[src/rtl/stopwatch_pkg.sv]
// Shared constants, operation decode and parameter checks for stopwatch digit stages.
package stopwatch_pkg;

  localparam int unsigned DIGIT_W              = 4;
  localparam int unsigned MOD_DECIMAL          = 10;
  localparam int unsigned MOD_SEXAGESIMAL_TENS = 6;
  localparam int unsigned MOD_HOURS            = 24;

  // Operation applied to a digit on one clock edge, after priority resolution.
  typedef enum logic [2:0] {
    OP_HOLD = 3'd0,
    OP_CLR  = 3'd1,
    OP_LOAD = 3'd2,
    OP_UP   = 3'd3,
    OP_DOWN = 3'd4
  } digit_op_e;

  // Priority: clear beats load beats count beats hold.
  function automatic digit_op_e decode_op(input logic clr, input logic load,
                                          input logic count, input logic up_dn);
    digit_op_e op;
    op = OP_HOLD;
    if (clr) begin
      op = OP_CLR;
    end else if (load) begin
      op = OP_LOAD;
    end else if (count) begin
      op = up_dn ? OP_UP : OP_DOWN;
    end
    return op;
  endfunction

  // A modulus must give at least two states and fit in the digit width.
  function automatic bit modulus_legal(input int unsigned width, input int unsigned modulus);
    return (modulus >= 2) && (64'(modulus) <= (64'(1) << width));
  endfunction

endpackage

[src/rtl/mod_updown_counter.sv]
// Modulo-N up/down digit counter with clear, range-checked load and
// combinational carry/borrow for same-cycle cascading.
// Optional sticky wrap flag output ovf when MOD_COUNTER_OVF_EN is defined.
module mod_updown_counter
  import stopwatch_pkg::*;
#(
  parameter int unsigned WIDTH   = DIGIT_W,
  parameter int unsigned MODULUS = MOD_DECIMAL
) (
  input  logic             clk,
  input  logic             reset,
  input  logic             clr,
  input  logic             load,
  input  logic             count,
  input  logic             up_dn,
  input  logic [WIDTH-1:0] d,
  output logic [WIDTH-1:0] q,
  output logic             co,
  output logic             load_err
`ifdef MOD_COUNTER_OVF_EN
  ,
  output logic             ovf
`endif
);

  localparam int unsigned      CMP_W   = WIDTH + 1;
  localparam logic [WIDTH-1:0] TERM    = WIDTH'(MODULUS - 1);
  localparam logic [CMP_W-1:0] MOD_EXT = CMP_W'(MODULUS);

  // Reject moduli that cannot be represented or give fewer than two states.
  if (!modulus_legal(WIDTH, MODULUS)) begin : g_bad_modulus
    $error("mod_updown_counter: MODULUS %0d illegal for WIDTH %0d", MODULUS, WIDTH);
  end

  digit_op_e        op;
  logic             at_top;
  logic             at_zero;
  logic             q_illegal;
  logic             load_ok;
  logic [WIDTH-1:0] q_nxt;
  logic             err_nxt;

  // Resolve the per-edge operation and the terminal-count / range compares.
  always_comb begin
    op        = decode_op(clr, load, count, up_dn);
    at_top    = (q == TERM);
    at_zero   = (q == '0);
    q_illegal = (CMP_W'(q) >= MOD_EXT);
    load_ok   = (CMP_W'(d) < MOD_EXT);
  end

  // Carry on up-count at terminal value, borrow on down-count at zero.
  always_comb begin
    co = 1'b0;
    if (op == OP_UP) begin
      co = at_top;
    end else if (op == OP_DOWN) begin
      co = at_zero;
    end
  end

  // Next count and load error flag; an illegal count value recovers to zero.
  always_comb begin
    q_nxt   = q;
    err_nxt = 1'b0;
    case (op)
      OP_CLR: begin
        q_nxt = '0;
      end
      OP_LOAD: begin
        if (load_ok) begin
          q_nxt = d;
        end else begin
          q_nxt   = TERM;
          err_nxt = 1'b1;
        end
      end
      OP_UP: begin
        if (at_top || q_illegal) begin
          q_nxt = '0;
        end else begin
          q_nxt = q + WIDTH'(1);
        end
      end
      OP_DOWN: begin
        if (q_illegal) begin
          q_nxt = '0;
        end else if (at_zero) begin
          q_nxt = TERM;
        end else begin
          q_nxt = q - WIDTH'(1);
        end
      end
      default: begin
        q_nxt = q;
      end
    endcase
  end

  // Count and load error registers.
  always_ff @(posedge clk or posedge reset) begin
    if (reset) begin
      q        <= '0;
      load_err <= 1'b0;
    end else begin
      q        <= q_nxt;
      load_err <= err_nxt;
    end
  end

`ifdef MOD_COUNTER_OVF_EN
  logic ovf_nxt;

  // Sticky wrap flag: clear and load win, otherwise any carry/borrow sets it.
  always_comb begin
    ovf_nxt = ovf;
    if ((op == OP_CLR) || (op == OP_LOAD)) begin
      ovf_nxt = 1'b0;
    end else if (co) begin
      ovf_nxt = 1'b1;
    end
  end

  // Wrap flag register.
  always_ff @(posedge clk or posedge reset) begin
    if (reset) begin
      ovf <= 1'b0;
    end else begin
      ovf <= ovf_nxt;
    end
  end
`endif

endmodule

[config.mk]
export PLATFORM = ihp-sg13g2
export DESIGN_NAME = mod_updown_counter
export DESIGN_NICKNAME = d
export VERILOG_FILES = /design/src/rtl/stopwatch_pkg.sv /design/src/rtl/mod_updown_counter.sv
export SDC_FILE = /design/constraint.sdc
export NUM_CORES = 1
export LEC_CHECK = 0
export BUFFER_PORTS_ARGS = -buffer_cell sg13g2_buf_2
export CORE_AREA = 18 18 81 84
export DETAILED_ROUTE_END_ITERATION = 8
export DIE_AREA = 0 0 99 102
export PLACE_DENSITY = 0.41
export SLEW_MARGIN = 30
export SYNTH_ARGS = -nofsm -noshare
export SYNTH_HDL_FRONTEND = slang
export SYNTH_SLANG_ARGS = --single-unit
[constraint.sdc]
create_clock -name clk -period 1.4 [get_ports clk]
set_clock_uncertainty 0.15 [all_clocks]
set_input_delay 0.07 -clock clk [delete_from_list [all_inputs] [get_ports clk]]
set_output_delay 0.07 -clock clk [all_outputs]
set_load 0.02 [all_outputs]
==> results.py, run 1 <==
metrics = {
    "routing": {
        "post-route-drc-count": 0,
        "wirelength_um": 2040,
        "ant_nets": 0,
        "wire_per_inst_um": 22.0,
        "vias": 535,
        "firstDrtPassIters": 4,
        "vias_per_cell": 5.75,
        "drt_iter0_drc": 90,
    },
    "clock_network": {
        "htree_levels": 1,
        "cts_resized": 0,
        "cts_hold_buf": 3,
        "cts_root_buffer": "buf_2",
        "numCtsBuffers": 3,
        "clkTransAtPathRegs_ns": 0.03,
        "clock_path_buffers": 2,
        "cts_tree": "built",
        "clkLatencyLatePin_ns": 0.14,
        "postCtsSetupBuffers": 0,
        "cts.sinks": 5,
    },
    "placement": {
        "gp_routability_congestion": 0.501,
        "hpwl_um": 1660,
        "place.port_buffers": 15,
        "dp_cells": 86,
        "post-place-ws_ns": 0.255,
    },
    "power": {
        "power_switching_share_pct": 23.2,
        "pwr-share-clk_pct": 19.8,
        "switchingPower_mw": 0.0886,
        "p_int_mw": 0.293,
        "power_density_nw_per_um2": 350,
        "fin_total_pwr_mw": 0.382,
        "cellLeakagePower_nw": 184,
        "ir_drop_uv": 1570,
        "power_frac_seq_pct": 55.2,
        "pwr-share-comb_pct": 25.0,
    },
    "critical_path": {
        "cp_max_fo": 8,
        "required_ns": 1.18,
        "end_kind": "output port",
        "start_kind": "primary input",
        "worstSetupPathType": "primary input to output port",
        "arrival_ns": 1.04,
    },
    "sta": {
        "setup_ws_ns": 0.144,
        "fin_tns_setup_ns": 0,
        "hold_viol_final": 0,
        "min_period_over_period_pct": 89.7,
        "drv_fanout": 0,
        "rsz0062_at_grt": "no",
        "fmax_ghz": 0.796,
        "relSlewSlack_pct": 93.5,
        "maxSlewViolCount": 0,
        "min_period_ns": 1.26,
        "setup_viol": 0,
        "worst_slew_pin_slew_ns": 0.162,
    },
    "yosys": {
        "synth.avg_cell_area_sq_um": 13.7,
        "netlist_area_sq_um": 960,
        "yosysUniqueCellTypes": 26,
        "syn_nets": 80,
        "yosysTopAreaCell": "dfrbpq_1",
        "ys_ff_latch": 5,
        "seq_area_frac_synth_pct": 25.5,
        "netlist_instances": 70,
        "synth_top_cells_by_area": "dfrbpq_1, a21oi_1, buf_8",
        "yosysWarnings": 1,
        "yosysTopAreaCellShare_pct": 25.5,
    },
    "die": {
        "die_area_sq_um": 10100,
        "io_pins": 16,
        "die_y_um": 102,
        "tap_cells": 0,
        "start_util_pct": 23.9,
        "coreArea_sq_um": 4010,
        "die_width_um": 99,
        "std_cell_rows": 17,
    },
    "grt": {
        "gr-total-overflow": 0,
        "antenna_found_initial": 0,
        "grt_max_degree": 9,
        "grt_use_total_pct": 3.02,
        "grt_pass1_wl_um": 3330,
        "grt_pass1_vias": 549,
    },
    "hold_path": {
        "hold_class": "primary input to flip-flop",
    },
    "run_status": {
        "status": "complete, no violations",
    },
    "cells_and_area": {
        "fillers": 292,
        "diodes": 0,
        "instances_no_fill": 93,
        "utilization_pct": 27.2,
        "area_delta_synth_final_pct": 13.6,
        "drive_gt1_share_pct": 22.6,
        "nets": 104,
    },
    "job": {
        "max-cap-violations": 0,
    },
}
## final cells by class
cell class	count	area, sq um	area share (%)
Multi-Input combinational cell	55	557	51.1
Inverter	5	27.2	2.50
Clock buffer	3	27.2	2.50
Clock inverter	1	5.44	0.499
Sequential cell	5	245	22.5
Timing Repair Buffer	24	229	21.0
## power by group through the flow
stage          sequential, mW  clock, mW  combinational, mW
2_1_floorplan           0.215          0             0.0748
3_3_place_gp            0.213          0             0.0914
3_5_place_dp            0.213          0             0.0904
4_1_cts                 0.211     0.0768             0.0958
5_1_grt                 0.212     0.0823              0.106
6_report                0.211     0.0756             0.0953
## cells by family (layout without fill, tap and decap cells)
group | after synthesis | in the layout | synth area share (%)
muxes | 1 | 1 | 2.08
AOI/OAI and AO/OA | 20 | 20 | 20.8
and+or+nand+nor | 32 | 32 | 32.1
DFF | 5 | 5 | 25.5
buffers and inverters | 10 | 33 | 16.4
xor gates and xnor gates | 2 | 2 | 3.02
## final timing paths
check                                     end  slack (ns)  depth (start not counted)             start
setup / recovery                           co        0.14                          6               clr
hold / removal               q[1]$_DFFE_PP0P_        0.07                          3             count
setup reg to reg             q[3]$_DFFE_PP0P_        0.26                          4  q[0]$_DFFE_PP0P_
hold reg to reg              q[2]$_DFFE_PP0P_        0.35                          3  q[2]$_DFFE_PP0P_
max in group asynchronous  load_err$_DFF_PP0_        1.00                          2             reset
min in group asynchronous    q[1]$_DFFE_PP0P_        0.08                          2             reset
## registers in the layout, indices dropped and copies added (netlist names)
name      cells
load_err      1
q             4
## critical path, stage by stage
cell and delay, ns:
dlygate4sd3_1 0.36, buf_2 0.12, nor2_1 0.16, nand3_1 0.13
a21oi_1 0.09, buf_2 0.11
## placed cells by master, fill, tap and decap left out, types with 3 or more instances in the layout
master,n
dlygate4sd3_1,3
nand3_1,3
nand2b_1,3
nor2_1,5
a21oi_1,10
buf_2,18
buf_1,6
inv_1,6
nor2b_1,4
o21ai_1,6
a221oi_1,3
dfrbpq_1,5
nor3_1,5
## metrics by stage
| stage | cell area (sq um) | hold slack, ns |
|---|---|---|
| final | 1090 | 0.0704 |
| after CTS | 1090 | 0.0671 |
| after global routing | 1090 | 0.0760 |
| after detailed placement | 1010 | 0.119 |
| after global placement | 1010 | 0.119 |
| after floorplan | 960 | -0.0196 |
## routing by layer
| metal | up-vias | wire length, um | track usage [%] | part of all wire, % |
|---|---|---|---|---|
| Metal1 | 298 | - | - | - |
| Metal2 | 235 | 1070 | 7.76 | 52 |
| Metal3 | 2 | 958 | 4.65 | 47 |
| Metal4 | 0 | 20 | 0 | 0.98 |
| Metal5 | - | 0 | 0 | 0 |
## synthesized netlist by cell type
cell / instances
a21oi_1: 10
a221oi_1: 3
a22oi_1: 1
and3_1: 1
and4_1: 1
buf_16: 1
buf_4: 1
buf_8: 3
dfrbpq_1: 5
inv_1: 5
mux2_2: 1
nand2_1: 1
nand2b_1: 3
nand3_1: 3
nand3b_1: 2
nand4_1: 1
nor2_1: 5
nor2b_1: 4
nor2b_2: 1
nor3_1: 5
nor4_1: 1
o21ai_1: 6
or2_1: 2
or2_2: 1
or3_1: 1
xnor2_1: 2
No activity file was read; power rests on OpenSTA's default activity.
==> run 2: changes to the inputs <==
--- a/config.mk
+++ b/config.mk
@@ -7,6 +7,7 @@
 export LEC_CHECK = 0
 export BUFFER_PORTS_ARGS = -buffer_cell sg13g2_buf_2
 export CORE_AREA = 18 18 81 84
+export CTS_BUF_LIST = sg13g2_buf_16
 export DETAILED_ROUTE_END_ITERATION = 8
 export DIE_AREA = 0 0 99 102
 export PLACE_DENSITY = 0.41
==> run 2 against run 1 <==
  * Clock power grew to 4.9 times the previous value
  * First-iteration DRC count decreased by 12%
  * Hold slack lost 0.052 ns
  * Combinational power is 2% lower
  * Die area stayed put
  * Fmax increased by 9.9%
  * Non-clock buffer count down 1
  * Cell count is 1.1% lower
  * Cell area increased by 8.5%
  * Worst setup slack gained 0.11 ns
  * Critical path type is now flip-flop to output port
==> results.py, run 2 (same netlist as run 1, synthesis figures left out) <==
metrics = {
    "run_status": {
        "status": "complete, no violations",
    },
    "cells_and_area": {
        "final_area_sq_um": 1180,
        "drive_gt1_share_pct": 22.8,
        "instances_no_fill": 92,
        "final_cell_mix": "buf_2, a21oi_1, inv_1, o21ai_1, buf_1",
        "top_regs": "q x4, load_err x1",
        "area_delta_synth_final_pct": 23.3,
        "layout_commonest_cell": "buf_2",
        "diodes": 0,
        "top_register": "q",
        "nets": 103,
        "largest_reg_flops": 4,
        "utilization_pct": 29.5,
    },
    "die": {
        "std_cell_rows": 17,
        "die_width_um": 99,
        "tap_cells": 0,
        "die_area_sq_um": 10100,
        "die_y_um": 102,
        "io_pins": 16,
        "coreArea_sq_um": 4010,
        "start_util_pct": 23.9,
    },
    "placement": {
        "dp_cells": 86,
        "place.port_buffers": 15,
        "hpwl_um": 1660,
        "gp_routability_congestion": 0.501,
        "place_area_sq_um": 1010,
        "post-place-ws_ns": 0.255,
    },
    "grt": {
        "grt_pass1_wl_um": 3300,
        "antenna_found_initial": 0,
        "grt_max_degree": 9,
        "gr-total-overflow": 0,
        "use_metal4_pct": 0,
        "top_usage_layer": "Metal2",
        "grt_pass1_vias": 550,
        "metal2_usage_pct": 7.38,
        "grt_use_total_pct": 2.95,
        "use_metal3_pct": 4.68,
    },
    "routing": {
        "drt_iter0_drc": 79,
        "post-route-drc-count": 0,
        "vias_per_cell": 5.83,
        "vias": 536,
        "firstDrtPassIters": 4,
        "wire_per_inst_um": 22.1,
        "ant_nets": 0,
        "wirelength_um": 2030,
    },
    "clock_network": {
        "htree_levels": 1,
        "cts_root_buffer": "buf_16",
        "clkLatencyLatePin_ns": 0.12,
        "postCtsSetupBuffers": 0,
        "cts_resized": 0,
        "cts_hold_buf": 2,
        "cts.sinks": 5,
        "clock_path_buffers": 2,
        "cts_tree": "built",
        "clkTransAtPathRegs_ns": 0.02,
        "numCtsBuffers": 3,
    },
    "sta": {
        "whs_ns": 0.0186,
        "setup_viol": 0,
        "rsz0062_at_grt": "no",
        "worst_slew_pin_slew_ns": 0.162,
        "drv_fanout": 0,
        "setup_ws_ns": 0.257,
        "min_period_over_period_pct": 81.6,
        "fin_tns_setup_ns": 0,
        "maxSlewViolCount": 0,
        "min_period_ns": 1.14,
        "hold_viol_final": 0,
        "relSlewSlack_pct": 93.5,
        "fmax_ghz": 0.875,
    },
    "critical_path": {
        "cp_cell_sequence": "buf_1 -> nor2_1 -> nand3_1 -> a21oi_1 -> buf_2",
        "critPathLaunch": "q[1]$_DFFE_PP0P_",
        "required_ns": 1.18,
        "r2r_slack_ns": 0.26,
        "start_kind": "flip-flop",
        "end_kind": "output port",
        "cpMaxStageDelayCell": "dfrbpq_1",
        "arrival_ns": 0.92,
        "worstSetupPathType": "flip-flop to output port",
        "r2r-start": "q[0]$_DFFE_PP0P_",
        "cp_max_fo": 8,
        "cpPeakStageDelay_ns": 0.19,
    },
    "hold_path": {
        "hold_start": "clr",
        "hold_class": "primary input to flip-flop",
    },
    "power": {
        "cellLeakagePower_nw": 182,
        "ir_drop_uv": 1580,
        "fin_total_pwr_mw": 0.679,
        "power_density_nw_per_um2": 574,
    },
    "job": {
        "max-cap-violations": 0,
    },
}
[run 2: cell types whose count changed in the layout (fill, tap and decap cells not counted), sizes merged]
cell / delta
dlygate4sd3: -1
[run 2: final timing paths]
| kind | end | depth (start not counted) |
|---|---|---|
| max in group asynchronous | q[0]$_DFFE_PP0P_ | 2 |
| min reg2reg | q[2]$_DFFE_PP0P_ | 3 |
| min | q[3]$_DFFE_PP0P_ | 2 |
| min in group asynchronous | q[1]$_DFFE_PP0P_ | 2 |
| max reg2reg | q[3]$_DFFE_PP0P_ | 4 |
| max | co | 5 |
[run 2: critical path: cells and delay by family, from the launching register on]
kind	cells	cell delay, ns
and+or+nand+nor	2	0.26
AOI/OAI and AO/OA	1	0.09
buffers and inverters	2	0.26
DFF	1	0.19
[run 2: metal layers]
metal / up-vias / routed length (um)
Metal5: - / 0
Metal4: 0 / 10
Metal3: 4 / 961
Metal2: 236 / 1060
Metal1: 296 / -
[run 2: power breakdown]
part | internal [mW] | switching, mW | total [mW]
Combinational | 0.0442 | 0.0493 | 0.0935
Sequential | 0.204 | 0.00734 | 0.211
Clock | 0.313 | 0.0615 | 0.374
Total | 0.561 | 0.118 | 0.679
[run 2: area by class of cell]
cell class,count,area [sq um]
clock buffer,3,136
clock inverter,1,5.44
fill,285,2830
inverter,5,27.2
multi-input combinational,55,557
sequential,5,245
timing repair buffer,23,212
==> run 3: changes to the inputs <==
--- a/config.mk
+++ b/config.mk
@@ -10,7 +10,7 @@
 export CTS_BUF_LIST = sg13g2_buf_16
 export DETAILED_ROUTE_END_ITERATION = 8
 export DIE_AREA = 0 0 99 102
-export PLACE_DENSITY = 0.41
+export PLACE_DENSITY = 0.43
 export SLEW_MARGIN = 30
 export SYNTH_ARGS = -nofsm -noshare
 export SYNTH_HDL_FRONTEND = slang
==> constraint.sdc (replaced) <==
create_clock -name clk -period 0.93 [get_ports clk]
set_clock_uncertainty 0.15 [all_clocks]
set_input_delay 0.0465 -clock clk [delete_from_list [all_inputs] [get_ports clk]]
set_output_delay 0.0465 -clock clk [all_outputs]
set_load 0.02 [all_outputs]
==> run 3 against run 2 <==
  * The run now ends with negative setup slack unresolved
  * Hold slack gained 0.0099 ns
  * Critical path depth unchanged
  * Flip-flop and latch count stayed put
  * Power is 62% higher
  * Global-route usage up 0.46 points
  * First-iteration DRC count down 42%
  * Critical path type unchanged
==> results.py, run 3 (same netlist as run 1, synthesis figures left out) <==
metrics = {
    "critical_path": {
        "cpMaxStageDelayCell": "dfrbpq_2",
        "arrival_ns": 0.80,
        "cp_max_fo": 7,
        "r2r_slack_ns": -0.05,
        "r2r_cells": 5,
        "rr_endpoint": "q[1]$_DFFE_PP0P_",
        "r2r-start": "q[1]$_DFFE_PP0P_",
        "worstSetupPathType": "flip-flop to output port",
        "cp_cell_sequence": "buf_1 -> nor2_2 -> nand3_1 -> a21oi_2 -> buf_8",
        "cpPeakStageDelay_ns": 0.22,
        "end_kind": "output port",
        "start_kind": "flip-flop",
        "required_ns": 0.73,
    },
    "run_status": {
        "violations": "negative setup slack",
        "status": "finished, violations left",
    },
    "placement": {
        "gp_routability_congestion": 0.489,
        "place_area_sq_um": 1190,
        "hpwl_um": 1880,
        "place.port_buffers": 15,
        "dp_cells": 99,
    },
    "routing": {
        "post-route-drc-count": 0,
        "firstDrtPassIters": 4,
        "vias_per_cell": 5.46,
        "vias": 612,
        "ant_nets": 0,
        "wire_per_inst_um": 21.5,
        "drt_iter0_drc": 46,
        "wirelength_um": 2410,
    },
    "cells_and_area": {
        "top_regs": "q x4, load_err x1",
        "diodes": 0,
        "drive_gt1_share_pct": 33.9,
        "instances_no_fill": 112,
        "layout_commonest_cell": "buf_1",
        "final_cell_mix": "buf_1, buf_2, a21oi_1",
        "final_area_sq_um": 1470,
        "top_register": "q",
        "area_delta_synth_final_pct": 53.5,
        "nets": 123,
        "largest_reg_flops": 4,
        "multi_input_area_sq_um": 588,
        "fillers": 281,
        "ff_latch_area_sq_um": 252,
    },
    "clock_network": {
        "numCtsBuffers": 3,
        "cts_root_buffer": "buf_16",
        "clkTransAtPathRegs_ns": 0.02,
        "clkLatencyLatePin_ns": 0.12,
        "htree_levels": 1,
        "clock_path_buffers": 2,
        "cts_tree": "built",
        "cts.sinks": 5,
    },
    "die": {
        "tap_cells": 0,
        "std_cell_rows": 17,
        "die_width_um": 99,
        "start_util_pct": 23.9,
        "io_pins": 16,
        "die_y_um": 102,
        "die_area_sq_um": 10100,
        "coreArea_sq_um": 4010,
    },
    "sta": {
        "relSlewSlack_pct": 93.8,
        "setup_viol": 3,
        "maxSlewViolCount": 0,
        "hold_viol_final": 0,
        "drv_fanout": 0,
        "setup_ws_ns": -0.0616,
        "fin_tns_setup_ns": -0.149,
        "min_period_over_period_pct": 107,
        "whs_ns": 0.0285,
        "worst_slew_pin_slew_ns": 0.156,
        "min_period_ns": 0.992,
        "rsz0062_at_grt": "yes",
        "fmax_ghz": 1.01,
    },
    "power": {
        "fin_total_pwr_mw": 1.10,
        "power_density_nw_per_um2": 745,
        "pwr-share-comb_pct": 17.9,
        "p_int_mw": 0.891,
        "pwr-share-clk_pct": 52.6,
        "ir_drop_uv": 3250,
        "switchingPower_mw": 0.206,
        "power_switching_share_pct": 18.8,
        "power_frac_seq_pct": 29.5,
        "cellLeakagePower_nw": 167,
    },
    "hold_path": {
        "worstHoldPathCells": 3,
        "holdPathEnd": "q[1]$_DFFE_PP0P_",
        "hold_class": "primary input to flip-flop",
        "hold_start": "d[3]",
    },
    "grt": {
        "grt_pass1_vias": 634,
        "antenna_found_initial": 0,
        "gr-total-overflow": 0,
        "grt_use_total_pct": 3.41,
        "grt_pass1_wl_um": 3790,
        "grt_max_degree": 9,
    },
    "job": {
        "max-cap-violations": 0,
    },
}
==> run 3: changes by cell type in the layout (fill, tap and decap cells not counted), moves of 2 or more <==
cell,delta
buf_8,+5
buf_1,+11
dfrbpq_1,-4
dfrbpq_2,+4
nor2_1,-2
nor2_2,+2
buf_4,+2
==> run 3: repair_timing <==
action / CTS / global route
setup buffers: 5 / 1
endpoints found under the setup margin: 5 / 5
gates resized for setup: 4 / 4
pin swaps: 4 / 6
hold endpoints to repair: 3 / 0
hold buffers: 3 / 0
==> run 3: metrics by stage <==
| step | setup WS [ns] | utilization [%] |
|---|---|---|
| floorplan | -0.0614 | - |
| global placement | -0.0967 | 29.6 |
| detailed placement | -0.0884 | 29.6 |
| CTS | -0.0421 | 35.9 |
| global route | -0.125 | 36.7 |
| finish | -0.0616 | 36.7 |
==> run 3: per-layer routing <==
layer,vias up,wire [um],GRT usage (%)
Metal1,340,-,-
Metal2,262,1380,8.79
Metal3,10,971,5.20
Metal4,0,60,0
Metal5,-,0,0
==> run 3: area by class of cell <==
cell class / instances / share of cell area, %
clock buffer: 3 / 9.24
clock inverter: 1 / 0.369
inverter: 5 / 1.85
multi-input combinational: 55 / 39.9
sequential: 5 / 17.1
timing repair buffer: 43 / 31.5
==> run 3: how the worst max path moves through the flow <==
stage / from / to / slack [ns] / cells past startpoint
floorplan: q[1]$_DFFE_PP0P_ / q[2]$_DFFE_PP0P_ / -0.06 / 5
global placement: q[2]$_DFFE_PP0P_ / q[1]$_DFFE_PP0P_ / -0.1 / 5
detailed placement: q[2]$_DFFE_PP0P_ / q[2]$_DFFE_PP0P_ / -0.09 / 5
CTS: q[1]$_DFFE_PP0P_ / q[1]$_DFFE_PP0P_ / -0.04 / 5
global route: q[1]$_DFFE_PP0P_ / q[1]$_DFFE_PP0P_ / -0.13 / 5
finish: q[1]$_DFFE_PP0P_ / co / -0.06 / 5
==> run 3: worst max-delay path, delay by kind of cell (launching register included) <==
kind,cells,cell delay (ns)
compound gates,1,0.09
buf+inv,2,0.19
flops,1,0.22
simple gates,2,0.17
==> run 3: power by group through the flow <==
stage,clock (mW),sequential [mW],combinational [mW]
floorplan,0,0.327,0.114
global placement,0,0.326,0.170
detailed placement,0,0.326,0.171
CTS,0.576,0.324,0.191
global route,0.594,0.325,0.217
finish,0.577,0.323,0.197
